[src/rtl/uart_pkg.sv]
// Shared UART definitions: receiver state encoding and error-flag layout.
package uart_pkg;

    typedef enum logic [2:0] {
        IDLE,
        START,
        DATA,
        PARITY,
        STOP,
        BREAK
    } state_t;

    localparam int ERR_PARITY = 0;
    localparam int ERR_FRAME  = 1;
    localparam int UART_ERR_W = 2;

    function automatic logic parity_of(input logic [7:0] d);
        return ^d;
    endfunction

endpackage

[src/rtl/uart_rx_sync.sv]
// Two-flop synchronizer for an asynchronous serial input; resets to the idle level (1).
module uart_rx_sync (
    input  logic clk,
    input  logic rst_n,
    input  logic d,
    output logic q
);

    logic meta;

    always_ff @(posedge clk or negedge rst_n) begin
        if (!rst_n) begin
            meta <= 1'b1;
            q    <= 1'b1;
        end else begin
            meta <= d;
            q    <= meta;
        end
    end

endmodule

[src/rtl/uart_rx_frame.sv]
// UART receiver: synchronizes rx, samples bits at their centres, checks parity/stop
// and emits one-cycle data or error pulses per frame.
module uart_rx_frame
    import uart_pkg::*;
#(
    parameter int CLK_DIV   = 16,
    parameter int DATA_BITS = 8
) (
    input  logic                  clk,
    input  logic                  rst_n,
    input  logic                  rx,
    input  logic                  parity_en,
    input  logic                  parity_odd,
    output logic [7:0]            UART_data,
    output logic                  UART_data_valid,
    output logic [UART_ERR_W-1:0] UART_errors,
    output logic                  UART_errors_valid,
    output logic                  busy
);

    localparam int            CW       = $clog2(CLK_DIV);
    localparam logic [CW-1:0] MID      = CW'(CLK_DIV / 2 - 1);
    localparam logic [CW-1:0] LAST     = CW'(CLK_DIV - 1);
    localparam logic [3:0]    LAST_BIT = 4'(DATA_BITS - 1);

    logic          rxs;
    logic          rxs_prev;
    state_t        state;
    logic [CW-1:0] cnt;
    logic [CW-1:0] cnt_wrap;
    logic [3:0]    bit_cnt;
    logic [7:0]    shift;
    logic [7:0]    shift_next;
    logic          par_en_q;
    logic          par_odd_q;
    logic          par_err;

    uart_rx_sync u_sync (
        .clk   (clk),
        .rst_n (rst_n),
        .d     (rx),
        .q     (rxs)
    );

    // New bit enters at the top of the payload so the first bit ends up in bit 0.
    always_comb begin
        shift_next                = shift >> 1;
        shift_next[DATA_BITS-1]   = rxs;
        cnt_wrap                  = (cnt == LAST) ? '0 : cnt + 1'b1;
    end

    always_ff @(posedge clk or negedge rst_n) begin
        if (!rst_n) begin
            state             <= IDLE;
            rxs_prev          <= 1'b1;
            cnt               <= '0;
            bit_cnt           <= '0;
            shift             <= '0;
            par_en_q          <= 1'b0;
            par_odd_q         <= 1'b0;
            par_err           <= 1'b0;
            UART_data         <= '0;
            UART_data_valid   <= 1'b0;
            UART_errors       <= '0;
            UART_errors_valid <= 1'b0;
            busy              <= 1'b0;
        end else begin
            rxs_prev          <= rxs;
            UART_data_valid   <= 1'b0;
            UART_errors_valid <= 1'b0;
            case (state)
                IDLE: begin
                    cnt <= '0;
                    if (rxs_prev && !rxs) begin
                        state <= START;
                        busy  <= 1'b1;
                    end
                end
                START: begin
                    if (cnt == MID) begin
                        // Restarting here puts every later sample at a bit centre.
                        cnt <= '0;
                        if (!rxs) begin
                            state     <= DATA;
                            bit_cnt   <= '0;
                            shift     <= '0;
                            par_en_q  <= parity_en;
                            par_odd_q <= parity_odd;
                            par_err   <= 1'b0;
                        end else begin
                            state <= IDLE;
                            busy  <= 1'b0;
                        end
                    end else begin
                        cnt <= cnt + 1'b1;
                    end
                end
                DATA: begin
                    cnt <= cnt_wrap;
                    if (cnt == LAST) begin
                        shift   <= shift_next;
                        bit_cnt <= bit_cnt + 1'b1;
                        if (bit_cnt == LAST_BIT) begin
                            state <= par_en_q ? PARITY : STOP;
                        end
                    end
                end
                PARITY: begin
                    cnt <= cnt_wrap;
                    if (cnt == LAST) begin
                        par_err <= (parity_of(shift) ^ rxs) != par_odd_q;
                        state   <= STOP;
                    end
                end
                STOP: begin
                    cnt <= cnt_wrap;
                    if (cnt == LAST) begin
                        if (par_err || !rxs) begin
                            UART_errors[ERR_PARITY] <= par_err;
                            UART_errors[ERR_FRAME]  <= !rxs;
                            UART_errors_valid       <= 1'b1;
                        end else begin
                            UART_data       <= shift;
                            UART_data_valid <= 1'b1;
                        end
                        if (rxs) begin
                            state <= IDLE;
                            busy  <= 1'b0;
                        end else begin
                            state <= BREAK;
                            cnt   <= '0;
                        end
                    end
                end
                BREAK: begin
                    // Leave only after the line has been high for a full bit period.
                    if (!rxs) begin
                        cnt <= '0;
                    end else if (cnt == LAST) begin
                        cnt   <= '0;
                        state <= IDLE;
                        busy  <= 1'b0;
                    end else begin
                        cnt <= cnt + 1'b1;
                    end
                end
                default: begin
                    state <= IDLE;
                    busy  <= 1'b0;
                end
            endcase
        end
    end

endmodule

[config.mk]
export PLATFORM = ihp-sg13g2
export DESIGN_NAME = uart_rx_frame
export DESIGN_NICKNAME = d
export VERILOG_FILES = /design/src/rtl/uart_pkg.sv /design/src/rtl/uart_rx_sync.sv /design/src/rtl/uart_rx_frame.sv
export SDC_FILE = /design/constraint.sdc
export NUM_CORES = 1
export LEC_CHECK = 0
export ABC_AREA = 1
export BUFFER_PORTS_ARGS = -buffer_cell sg13g2_buf_2
export CAP_MARGIN = 20
export CORE_ASPECT_RATIO = 1.2
export CORE_MARGIN = 20
export CORE_UTILIZATION = 30
export CTS_CLUSTER_SIZE = 8
export DETAILED_ROUTE_END_ITERATION = 10
export MAX_ROUTING_LAYER = Metal4
export PLACE_DENSITY = 0.58
export SYNTH_ARGS = -nofsm -noshare
export SYNTH_HDL_FRONTEND = slang
export SYNTH_SLANG_ARGS = --single-unit
export TNS_END_PERCENT = 5
[constraint.sdc]
create_clock -name clk -period 1 [get_ports clk]
set_input_delay 0.1 -clock clk [delete_from_list [all_inputs] [get_ports clk]]
set_output_delay 0.1 -clock clk [all_outputs]
set_load 0.02 [all_outputs]
== Yosys cells after proc, flatten, opt, wreduce, memory -nomap -nowiden ==
Index checks and enable logic that the tools add are counted.
Storage, ports and cells
  register bits: 38
  logic and storage cells: 97
Cells by class
  bitwise logic cells: 4
  $add $sub $neg: 2
  reductions and logical operators: 16
  equal/unequal tests: 18
  multiplexer cells: 42
Operator list (number)
  3-bit two-way mux: 10
  4-bit two-way mux: 7
  8-bit two-way mux: 3
  4-bit case mux with 5 select lines: 1
  3-bit case mux with 6 select lines: 1
  2-bit inequality test, second input constant: 8
  8-bit case mux with 2 select lines: 1
  1-bit two-way mux: 15
  3-bit AND reduction: 3
  4-bit by 1-bit adder with 4-bit output, second input constant: 2
  4-bit by 3-bit equality test with 1-bit output, second input constant: 2
  4-bit case mux with 2 select lines: 1
  4-bit AND reduction: 2
  8-bit AND reduction: 1
  8-bit XOR reduction: 1
  3-bit by 2-bit equality test with 1-bit output, second input constant: 2
  3-bit equality test, second input constant: 2
  6-bit AND reduction: 1
  1-bit case mux with 5 select lines: 1
  5-bit nonzero test: 1
  4-bit equality test, second input constant: 1
  2-bit nonzero test: 2
  3-bit by 1-bit equality test with 1-bit output, second input constant: 1
  3-bit zero test: 1
  10 further kinds: 12

== Depth between registers and ports, before layout ==
Gate-level depths: netlist of run 1.
  depth in word-level cells: 5
  mapped depth: 9
  mapped depth without buffers: 9

== By module ==
A second synthesis of run 1 with hierarchy kept.
Second synthesis, totals
  cells, all modules: 204
  area total of the unflattened synthesis: 3394.7 um2
By module, submodules not included
  uart_rx_frame: seq. area each 1763.6 um2, instances 1, area each 3282.2 um2, cells each 200
  uart_rx_sync: seq. area each 98.0 um2, instances 1, area each 112.5 um2, cells each 4

== Worst setup path after synthesis of run 1 ==
Ideal clock, no wire load.
  kind: reg2reg
  from: reg state[2]
  to: reg UART_data[1]
  slack: -0.090 ns
  path buffers: 1
  library setup time: 0.121 ns
  arrival: 0.969 ns
  stages on the path, launching flop included: 10
  clock period less this slack: 1.090 ns
  required time: 0.879 ns
  cell sequence: dfrbpq_1 > inv_4 > nor2_2 > inv_1 > nor2_1 > nand2_2 > nor3_2 > buf_8 > nor2_2 > a21oi_2
On the way
  cells in the longest elaborated chain, start to end: 2
Ends and longest elaborated chain
  start: declaration: line uart_rx_frame.sv:28  | state_t state;
  start signal: assignment: line uart_rx_frame.sv:104  | state <= par_en_q ? PARITY : STOP;
  3-bit equality test: line uart_rx_frame.sv:71  | case (state)
  3-bit AND reduction (no line)
  end signal: assignment: line uart_rx_frame.sv:123  | UART_data <= shift;
  end: declaration: line uart_rx_frame.sv:14  | output logic [7:0] UART_data,
No other way between the ends.
A chain may end at the register's enable or synchronous reset.

== Worst setup path after layout of run 1 ==
  from: reg cnt[1]
  to: reg shift[1]
On the way
  cells in the longest elaborated chain, start to end: 3
  elaborated cells on any way between the ends: 5
  those cells by class: eq/ne (4); reduce/logical (1)
Ends and longest elaborated chain
  start: declaration: line uart_rx_frame.sv:29  | logic [CW-1:0] cnt;
  start signal: assignment: line uart_rx_frame.sv:95  | cnt <= cnt + 1'b1;
  start signal: assignment: line uart_rx_frame.sv:99  | cnt <= cnt_wrap;
  start signal: assignment: line uart_rx_frame.sv:109  | cnt <= cnt_wrap;
  4-bit equality test or 4-bit by 3-bit equality test with 1-bit output (tied branches): line uart_rx_frame.sv:100, uart_rx_frame.sv:80
  2-bit inequality test (no line)
  4-bit AND reduction (no line) (*)
  end signal: assignment: line uart_rx_frame.sv:101  | shift <= shift_next;
  end: declaration: line uart_rx_frame.sv:32  | logic [7:0] shift;
Mark *: on every way between the ends. The rest lies on a longest branch, timed or not.

==> results of run 1 <==
-- cell type report --
cell class	count	area, um^2	share of cell area, %
sequential	38	1867	45.69
clock inverter	2	10.89	0.2664
multi-input combinational	128	1317	32.24
clock buffer	9	130.6	3.197
inverter	21	125.2	3.064
timing repair buffer	67	635.0	15.54
-- synth_stat cells, types with 2 or more instances --
cell type	n
nor3_2	3
xor2_1	4
a21oi_2	5
inv_1	19
nor2_1	13
mux2_2	3
nand2_1	30
xnor2_1	5
nor2b_1	2
a22oi_1	3
a21oi_1	9
nand2_2	3
dfrbpq_1	38
inv_4	2
o21ai_1	20
nand3_1	9
nor2_2	6
nor3_1	4
mux2_1	2
nand2b_1	3
-- cells in the final DEF, fill, tap and decap left out, types with 2 or more instances in the layout --
| cell | Yosys | layout |
|---|---|---|
| buf_1 | 0 | 39 |
| dfrbpq_1 | 38 | 35 |
| nand2_1 | 30 | 26 |
| inv_1 | 19 | 21 |
| buf_2 | 1 | 21 |
| o21ai_1 | 20 | 20 |
| nor2_1 | 13 | 12 |
| buf_4 | 0 | 11 |
| nand3_1 | 9 | 9 |
| a21oi_1 | 9 | 8 |
| nand2_2 | 3 | 7 |
| nor2_2 | 6 | 7 |
| nor3_2 | 3 | 6 |
| a21oi_2 | 5 | 6 |
| xnor2_1 | 5 | 5 |
| xor2_1 | 4 | 4 |
| mux2_2 | 3 | 3 |
| nand2b_1 | 3 | 3 |
| a22oi_1 | 3 | 3 |
| dfrbpq_2 | 0 | 3 |
| buf_8 | 1 | 3 |
| inv_4 | 2 | 2 |
| nor2b_2 | 1 | 2 |
| mux2_1 | 2 | 2 |
-- worst register-to-register path, stage delays in order, from the launching register on --
cell and delay [ns]:
dfrbpq_2 0.19, nand2_2 0.07, nor3_2 0.11, buf_2 0.12, buf_1 0.08, nand2_2 0.05, nor2b_2 0.12, buf_8 0.11
nand2_2 0.03, o21ai_1 0.05
-- kinds of logic (layout without fill, tap and decap cells) --
group           Yosys count  in the layout  share of synthesized area, %
compound gates           38             38                         11.59
xor+xnor                  9              9                         3.974
buf+inv                  23             99                         4.801
flops                    38             38                         56.62
mux                       5              5                         2.925
simple gates             76             76                         20.09
-- final timing paths --
path                                  start      endpoint  slack [ns]  cells after the start
worst max-delay path                 cnt[1]      shift[1]       -0.05                      9
max in group asynchronous             rst_n  UART_data[3]        0.57                      3
worst max register to register       cnt[1]      shift[1]       -0.05                      9
min in group asynchronous             rst_n  UART_data[7]        0.10                      1
worst min-delay path             parity_odd     par_odd_q        0.06                      2
worst min register to register  u_sync.meta      u_sync.q        0.20                      0
-- sequential cells by signal, summed over array words and instances (netlist names) --
register	cells
cnt	4
bit_cnt	4
shift	8
UART_errors_valid	1
par_odd_q	1
u_sync.meta	1
UART_data_valid	1
u_sync.q	1
rxs_prev	1
par_en_q	1
UART_errors	2
state	3
busy	1
par_err	1
UART_data	8
-- per-layer routing --
layer / share of wire (%) / wire [um] / up-vias / GRT usage [%]
Metal1: - / - / 807 / -
Metal2: 57 / 3108 / 640 / 10.42
Metal3: 42 / 2268 / 8 / 5.715
Metal4: 0.98 / 53 / 0 / 0
Metal5: 0 / 0 / - / -
-- timing repair --
item | CTS | global route
pin swaps | 0 | 5
setup endpoints to repair | 16 | 32
hold buffers | 1 | 0
gates resized for setup | 5 | 12
hold endpoints to repair | 1 | 0
setup buffers | 0 | 5
-- per-stage QoR --
step / util, % / setup TNS [ns] / cells
6_report: 39.22 / -0.3871 / 265
3_5_place_dp: 36.66 / -0.2804 / 249
2_1_floorplan: - / -1.080 / 189
4_1_cts: 38.40 / -0.3783 / 261
5_1_grt: 39.22 / -2.171 / 265
3_3_place_gp: 36.66 / -0.1560 / 249
-- power groups by stage --
| stage | sequential, uW | clock, uW | combinational [uW] |
|---|---|---|---|
| after floorplan | 2400 | 0 | 526 |
| after global placement | 2370 | 0 | 978 |
| after detailed placement | 2370 | 0 | 1010 |
| after CTS | 2350 | 706 | 1020 |
| after global routing | 2370 | 761 | 1270 |
| final | 2360 | 678 | 1140 |
==> impl_metrics.tcl, run 1 <==
set metrics [dict create \
    dp_hpwl_um 4162 \
    hold_ws_ns 0.05642 \
    dieArea_um2 20970 \
    cp_common_cell "nand2_2" \
    fin_ws_ns -0.04615 \
    nNetsFinal 270 \
    antenna_found_initial 0 \
    rsz0062_at_grt "true" \
    antenna_left 0 \
    std_cell_rows 29 \
    netlist_instances 189 \
    hold_viol 0 \
    fill_cells 670 \
    h-tree-depth 3 \
    grt_pass1_wl_um 8863 \
    fmax_ghz 0.9559 \
    start_util_pct 31.56 \
    clk_pin_slew_ns 0.04 \
    pre_cts_ws_ns -0.05336 \
    setup_viol 17 \
    ys.warnings.count 1 \
    power.internal_uw 3157 \
    crit_fanout 6 \
    clockRootBuffer "buf_4" \
    synth_ff_type "dfrbpq_1" \
    drv_fanout 0 \
    cts_sinks 38 \
    cp_data_arrival_time_ns 1.16 \
    avgViaCountPerCell 5.491 \
    die_y_um 154.7 \
    clkPwrFrac_pct 16.2 \
    drc_errors 0 \
    cp_top_family "simple AND/OR/NAND/NOR gates" \
    syn_area_um2 3288 \
    drt_first_pass_iters 4 \
    hold_path_class "in -> reg" \
    start_kind "flop" \
    routed_wl_um 5430 \
    antennaDiodeCount 0 \
    mappedNetlistNets 194 \
    crit_slowest_cell "dfrbpq_2" \
    drt_iter0_markers 42 \
    max_stage_delay_ns 0.19 \
    finClkSkew_ns 0.003089 \
    areaGrowthSynthToFinish_pct 24.28 \
    path_cells "nand2_2 -> nor3_2 -> buf_2 -> buf_1 -> nand2_2 -> nor2b_2 -> buf_8 -> nand2_2 -> o21ai_1" \
    yosys-top-cells-area "dfrbpq_1 57%, nand2_1 6.6%, o21ai_1 5.5%" \
    p_per_area_nw_per_um2 1022 \
    maxSlewHeadroom_pct 90.92 \
    synth_cell_type_count 26 \
    violations "setup timing" \
    die_x_um 135.6 \
    portBuffers 17 \
    worst_pin_slew_ns 0.2277 \
    leakage_uw 0.4143 \
    cp.buffers_inverters 3 \
    grt_pass1_vias 1457 \
    wl_per_cell_um 20.49 \
    grt_use_total_pct 5.409 \
    grt-ovfl-total 0 \
    syn_avg_cell_area_um2 17.40 \
    slew_viol_final 0 \
    grt_max_degree 9 \
    fin_crit_sh_pct 104.6 \
    vdd.ir_drop.worst_v 0.004498 \
    p_sw_uw 1018 \
    worst_ep_required_time_ns 1.11 \
    yosysSeqAreaShare_pct 56.62 \
    drive_gt1_share_pct 27.17 \
    yosysTopAreaCell "dfrbpq_1" \
    min_period_ns 1.046 \
    synth_top_cell_area_share_pct 56.62 \
    clk_path_buf_depth 2 \
    pin_count 18 \
    numCtsBuffers 9 \
    clk_latency_ns 0.23 \
    final_cell_area_um2 4086 \
    core_um2 10420 \
    postPlaceCellArea_um2 3819 \
    comb_power_share_pct 27.3 \
    p_total_uw 4176 \
    crit_type "reg -> reg" \
    num_vias 1455 \
    drv_cap 0 \
    swShare_pct 24.39 \
    power_frac_seq_pct 56.5 \
    cts_tree "done" \
    num_tap_cells 0 \
    status "complete, but fails checks" \
    gp_congestion 0.5711 \
    ys_ff_latch 38 \
    worstSetupEndpointType "flop" \
]
Note: power is estimated with default switching activity, not from simulation.
==> run 2, diff against run 1 <==
CORE_UTILIZATION = 35   (was 30)
PLACE_DENSITY = 0.65   (was 0.58)
==> run 2 against run 1 <==
  * The flow still finishes with violations (setup timing)
  * Largest cell class unchanged
  * Flip-flop and latch count unchanged
  * Non-clock buffer count decreased by 2
  * Sequential power about the same
  * Sequential share of layout area decreased by 0.22 points
  * Clock power about the same
  * Cell area increased by 0.49%
  * Total power decreased by 0.96%
  * Register-to-register slack improved by 0.03 ns
  * Combinational power decreased by 4%
  * Routed wire length decreased by 4.8%
==> impl_metrics.tcl, run 2 (synthesized netlist as in run 1, its figures left out) <==
set metrics [dict create \
    status "complete, but fails checks" \
    violations "setup timing" \
    pin_count 18 \
    grt_pass1_wl_um 8863 \
    final_cell_area_um2 4106 \
    final_common_cell "dfrbpq_1" \
    drt_first_pass_iters 4 \
    clk_pin_slew_ns 0.04 \
    p_per_area_nw_per_um2 1007 \
    antennaDiodeCount 0 \
    p_total_uw 4136 \
    setup-tns-final_ns -0.1470 \
    drv_cap 0 \
    avgViaCountPerCell 5.441 \
    fmax_ghz 0.9838 \
    grt_use_total_pct 5.857 \
    setup_viol 13 \
    leakage_uw 0.3285 \
    antenna_found_initial 0 \
    rsz0062_at_grt "true" \
    maxSlewHeadroom_pct 92.23 \
    drt_iter0_markers 63 \
    final_cell_mix "35 x dfrbpq_1, 31 x buf_1, 27 x buf_2" \
    antenna_left 0 \
    num_vias 1431 \
    clk_path_buf_depth 2 \
    crit_type "reg -> reg" \
    clockRootBuffer "buf_4" \
    routed.top_layer "Metal4" \
    start_util_pct 36.67 \
    cp_data_arrival_time_ns 1.13 \
    hold_viol 0 \
    die_x_um 128.5 \
    worstSetupEndpointType "flop" \
    postPlaceCellArea_um2 3839 \
    h-tree-depth 3 \
    wl_metal3_um 2176 \
    portBuffers 17 \
    areaGrowthSynthToFinish_pct 24.89 \
    wl_metal4_um 32 \
    worst_ep_required_time_ns 1.12 \
    wl_per_cell_um 19.67 \
    die_y_um 146.2 \
    dp_hpwl_um 3954 \
    fin_ws_ns -0.01647 \
    path_cells "nand2_2 -> nor3_2 -> buf_2 -> buf_2 -> buf_2 -> and3_1 -> nand3_1 -> nand2_1" \
    hold_path_class "in -> reg" \
    crit_fanout 5 \
    std_cell_rows 27 \
    drive_gt1_share_pct 31.56 \
    grt_pass1_vias 1586 \
    max_stage_delay_ns 0.19 \
    start_kind "flop" \
    fill_cells 533 \
    cts_sinks 38 \
    finClkSkew_ns 0.004108 \
    drv_fanout 0 \
    core_um2 8965 \
    grt_max_degree 9 \
    wl_metal2_um 2963 \
    slew_viol_final 0 \
    worst_pin_slew_ns 0.1948 \
    fin_crit_sh_pct 101.6 \
    vdd.ir_drop.worst_v 0.007776 \
    crit_slowest_cell "dfrbpq_2" \
    reg_top3 "UART_data x8, shift x8" \
    nNetsFinal 268 \
    dieArea_um2 18780 \
    grt-ovfl-total 0 \
    num_tap_cells 0 \
    gp_congestion 0.5714 \
    routed_wl_um 5172 \
    cp_common_cell "buf_2" \
    min_period_ns 1.016 \
    drc_errors 0 \
    cts_tree "done" \
    numCtsBuffers 9 \
    clk_latency_ns 0.23 \
]
run 2: metrics by stage:
step	std cells	util, %	hold slack (ns)	setup WS (ns)
6_report	263	45.80	0.05736	-0.01647
5_1_grt	263	45.80	0.03282	-0.1145
4_1_cts	263	45.27	0.05110	-0.03733
3_5_place_dp	250	42.83	0.1866	-0.02835
3_3_place_gp	250	42.83	0.1847	-0.03183
2_1_floorplan	189	-	0.1508	-0.08952
run 2: what timing repair did:
| item | CTS | global route |
|---|---|---|
| endpoints found under the setup margin | 19 | 33 |
| resized for setup | 12 | 12 |
| hold endpoints to repair | 1 | 0 |
| pin swaps | 2 | 7 |
| hold buffers | 1 | 0 |
| setup buffers | 1 | 0 |
| gates cloned | 0 | 0 |
run 2: metal layers:
metal / track usage [%] / vias up
Metal5: - / -
Metal1: - / 804
Metal3: 6.432 / 7
Metal2: 10.99 / 620
Metal4: 0 / 0
run 2: layout make-up:
class / instances / area (um^2) / area share, %
inverter: 21 / 127.0 / 3.093
sequential: 38 / 1867 / 45.47
timing repair buffer: 65 / 640.5 / 15.60
clock buffer: 9 / 130.6 / 3.182
multi-input combinational: 128 / 1330 / 32.39
clock inverter: 2 / 10.89 / 0.2651
run 2: path summary, 6_finish.rpt:
check	startpoint	end	slack (ns)	cells after the start
worst max-delay path	cnt[1]	par_err	-0.02	8
worst min-delay path	parity_odd	par_odd_q	0.06	2
worst max register to register	cnt[1]	par_err	-0.02	8
worst min register to register	u_sync.meta	u_sync.q	0.20	0
max in group asynchronous	rst_n	u_sync.q	0.60	3
min in group asynchronous	rst_n	shift[1]	0.11	1
run 2: worst max-delay path: cells and delay by family, from the launching register on:
family	cells	cell delay (ns)
flops	1	0.19
buf+inv	3	0.29
simple gates	5	0.43
run 2: where the power goes:
group          internal [uW]  total (uW)  switching [uW]
sequential              2290        2360            63.4
combinational            514        1100             591
clock                    335         676             340
total                   3140        4140             995
==> run 3, diff against run 2 <==
--- a/config.mk
+++ b/config.mk
@@ -16,4 +16,6 @@
 export MAX_ROUTING_LAYER = Metal4
 export PLACE_DENSITY = 0.65
+export SETUP_SLACK_MARGIN = 0.5
+export SKIP_CTS_REPAIR_TIMING = 1
 export SYNTH_ARGS = -nofsm -noshare
 export SYNTH_HDL_FRONTEND = slang
==> constraint.sdc (replaced) <==
create_clock -name clk -period 1 [get_ports clk]
set_input_delay 0.15 -clock clk [delete_from_list [all_inputs] [get_ports clk]]
set_output_delay 0.15 -clock clk [all_outputs]
set_load 0.02 [all_outputs]
==> run 3 against run 2 <==
  * The run still ends with setup timing unresolved
  * Sequential power about the same
  * Count of clock-buffer cells in the layout unchanged
  * Non-clock buffer count unchanged
  * Routed wire length up 3.8%
  * Sequential share of layout area up 0.18 points
  * Final cell count unchanged
  * Worst setup slack worse by 0.044 ns
  * Die area unchanged
  * First-iteration DRC count down 3.2%
  * Register-to-register slack worse by 0.04 ns
  * Flip-flop and latch count unchanged
  * Fmax down 4.2%
  * Critical endpoint is now UART_data[0]
==> impl_metrics.tcl, run 3 (synthesized netlist as in run 1, its figures left out) <==
set metrics [dict create \
    finClkSkew_ns 0.002340 \
    status "complete, but fails checks" \
    core_um2 8965 \
    final_cell_mix "35 x dfrbpq_1, 34 x buf_1, 25 x nand2_1" \
    crit_fanout 7 \
    num_vias 1436 \
    leakage_uw 0.3253 \
    hold_ws_ns 0.1042 \
    grt_pass1_wl_um 8395 \
    die_y_um 146.2 \
    grt_pass1_vias 1480 \
    finalNonFillerCells 263 \
    avgViaCountPerCell 5.460 \
    num_tap_cells 0 \
    routed_wl_um 5371 \
    final_common_cell "dfrbpq_1" \
    fin_crit_sh_pct 106.1 \
    reg_top3 "UART_data x8, shift x8" \
    dp_hpwl_um 4026 \
    worstReg2RegStart "cnt[1]" \
    final_cell_area_um2 4090 \
    portBuffers 17 \
    slew_viol_final 0 \
    grt_max_degree 9 \
    grt-ovfl-total 0 \
    dpl.cell_count 250 \
    drive_gt1_share_pct 29.28 \
    crit_type "reg -> reg" \
    drc_errors 0 \
    clk_latency_ns 0.23 \
    drt_first_pass_iters 4 \
    worst_pin_slew_ns 0.2309 \
    pin_count 18 \
    clk_pin_slew_ns 0.04 \
    drv_fanout 0 \
    hold_viol 0 \
    cts_tree "done" \
    start_kind "flop" \
    numCtsBuffers 9 \
    min_period_ns 1.061 \
    grt_use_total_pct 5.752 \
    worst_ep_required_time_ns 1.12 \
    vdd.ir_drop.worst_v 0.007194 \
    h-tree-depth 3 \
    nNetsFinal 268 \
    wl_per_cell_um 20.42 \
    cp_data_arrival_time_ns 1.18 \
    fin_ws_ns -0.06077 \
    hold_path_class "in -> reg" \
    drt_iter0_markers 61 \
    start_util_pct 36.67 \
    dieArea_um2 18780 \
    maxSlewHeadroom_pct 90.79 \
    drv_cap 0 \
    antenna_found_initial 0 \
    setup_viol 13 \
    crit_path_start "cnt[1]" \
    antenna_left 0 \
    die_x_um 128.5 \
    areaGrowthSynthToFinish_pct 24.39 \
    clockRootBuffer "buf_4" \
    hp-start "parity_en" \
    p_per_area_nw_per_um2 1020 \
    postPlaceCellArea_um2 3843 \
    rsz0062_at_grt "true" \
    std_cell_rows 27 \
    worstSetupEndpointType "flop" \
    antennaDiodeCount 0 \
    clk_path_buf_depth 2 \
    pre_cts_ws_ns -0.05019 \
    fmax_ghz 0.9427 \
    gp_congestion 0.5727 \
    cts_sinks 38 \
    violations "setup timing" \
]
## run 3: changes by cell type in the layout (fill, tap and decap cells not counted), moves of 2 or more
| cell | delta |
|---|---|
| buf_4 | +2 |
| nand2_1 | +3 |
| nand2_2 | -3 |
| buf_2 | -4 |
| buf_1 | +3 |
## run 3: path summary, 6_finish.rpt
| kind | cells after the start | slack, ns | end |
|---|---|---|---|
| max in group asynchronous | 3 | 0.55 | UART_data[4] |
| max reg2reg | 7 | -0.06 | UART_data[0] |
| min in group asynchronous | 1 | 0.15 | bit_cnt[0] |
| max | 7 | -0.06 | UART_data[0] |
| min reg2reg | 0 | 0.20 | u_sync.q |
| min | 2 | 0.10 | par_en_q |
## run 3: layer usage
metal	GRT usage, %	vias up	share of wire [%]	wire, um
Metal1	-	801	-	-
Metal2	10.99	629	58	3138
Metal3	6.160	6	41	2217
Metal4	0	0	0.30	16
Metal5	-	-	0	0
## run 3: worst max-delay path: stages (launching register included)
cell      delay (ns)
dfrbpq_2        0.19
nand2_2         0.07
nor3_2          0.14
buf_1           0.11
nand2_2         0.06
nor3_2          0.09
buf_8           0.11
mux2_2          0.17
## run 3: report_power, final
group / switching (uW) / internal, uW
Combinational: 600 / 538
Sequential: 65.6 / 2290
Clock: 340 / 335
## run 3: cell type report
cell class / count / area (um^2)
clock buffer: 9 / 130.6
timing repair buffer: 65 / 631.4
clock inverter: 2 / 10.89
multi-input combinational: 128 / 1325
fill: 544 / 4875
sequential: 38 / 1867
inverter: 21 / 125.2
## run 3: per-stage QoR
stage                     setup TNS [ns]  utilization, %  power (uW)
final                            -0.4469           45.62        4170
after CTS                        -0.5014           44.44        4030
after global routing              -1.913           45.62        4396
after floorplan                   -1.080               -        2922
after global placement           -0.1162           42.87        3334
after detailed placement         -0.2575           42.87        3351
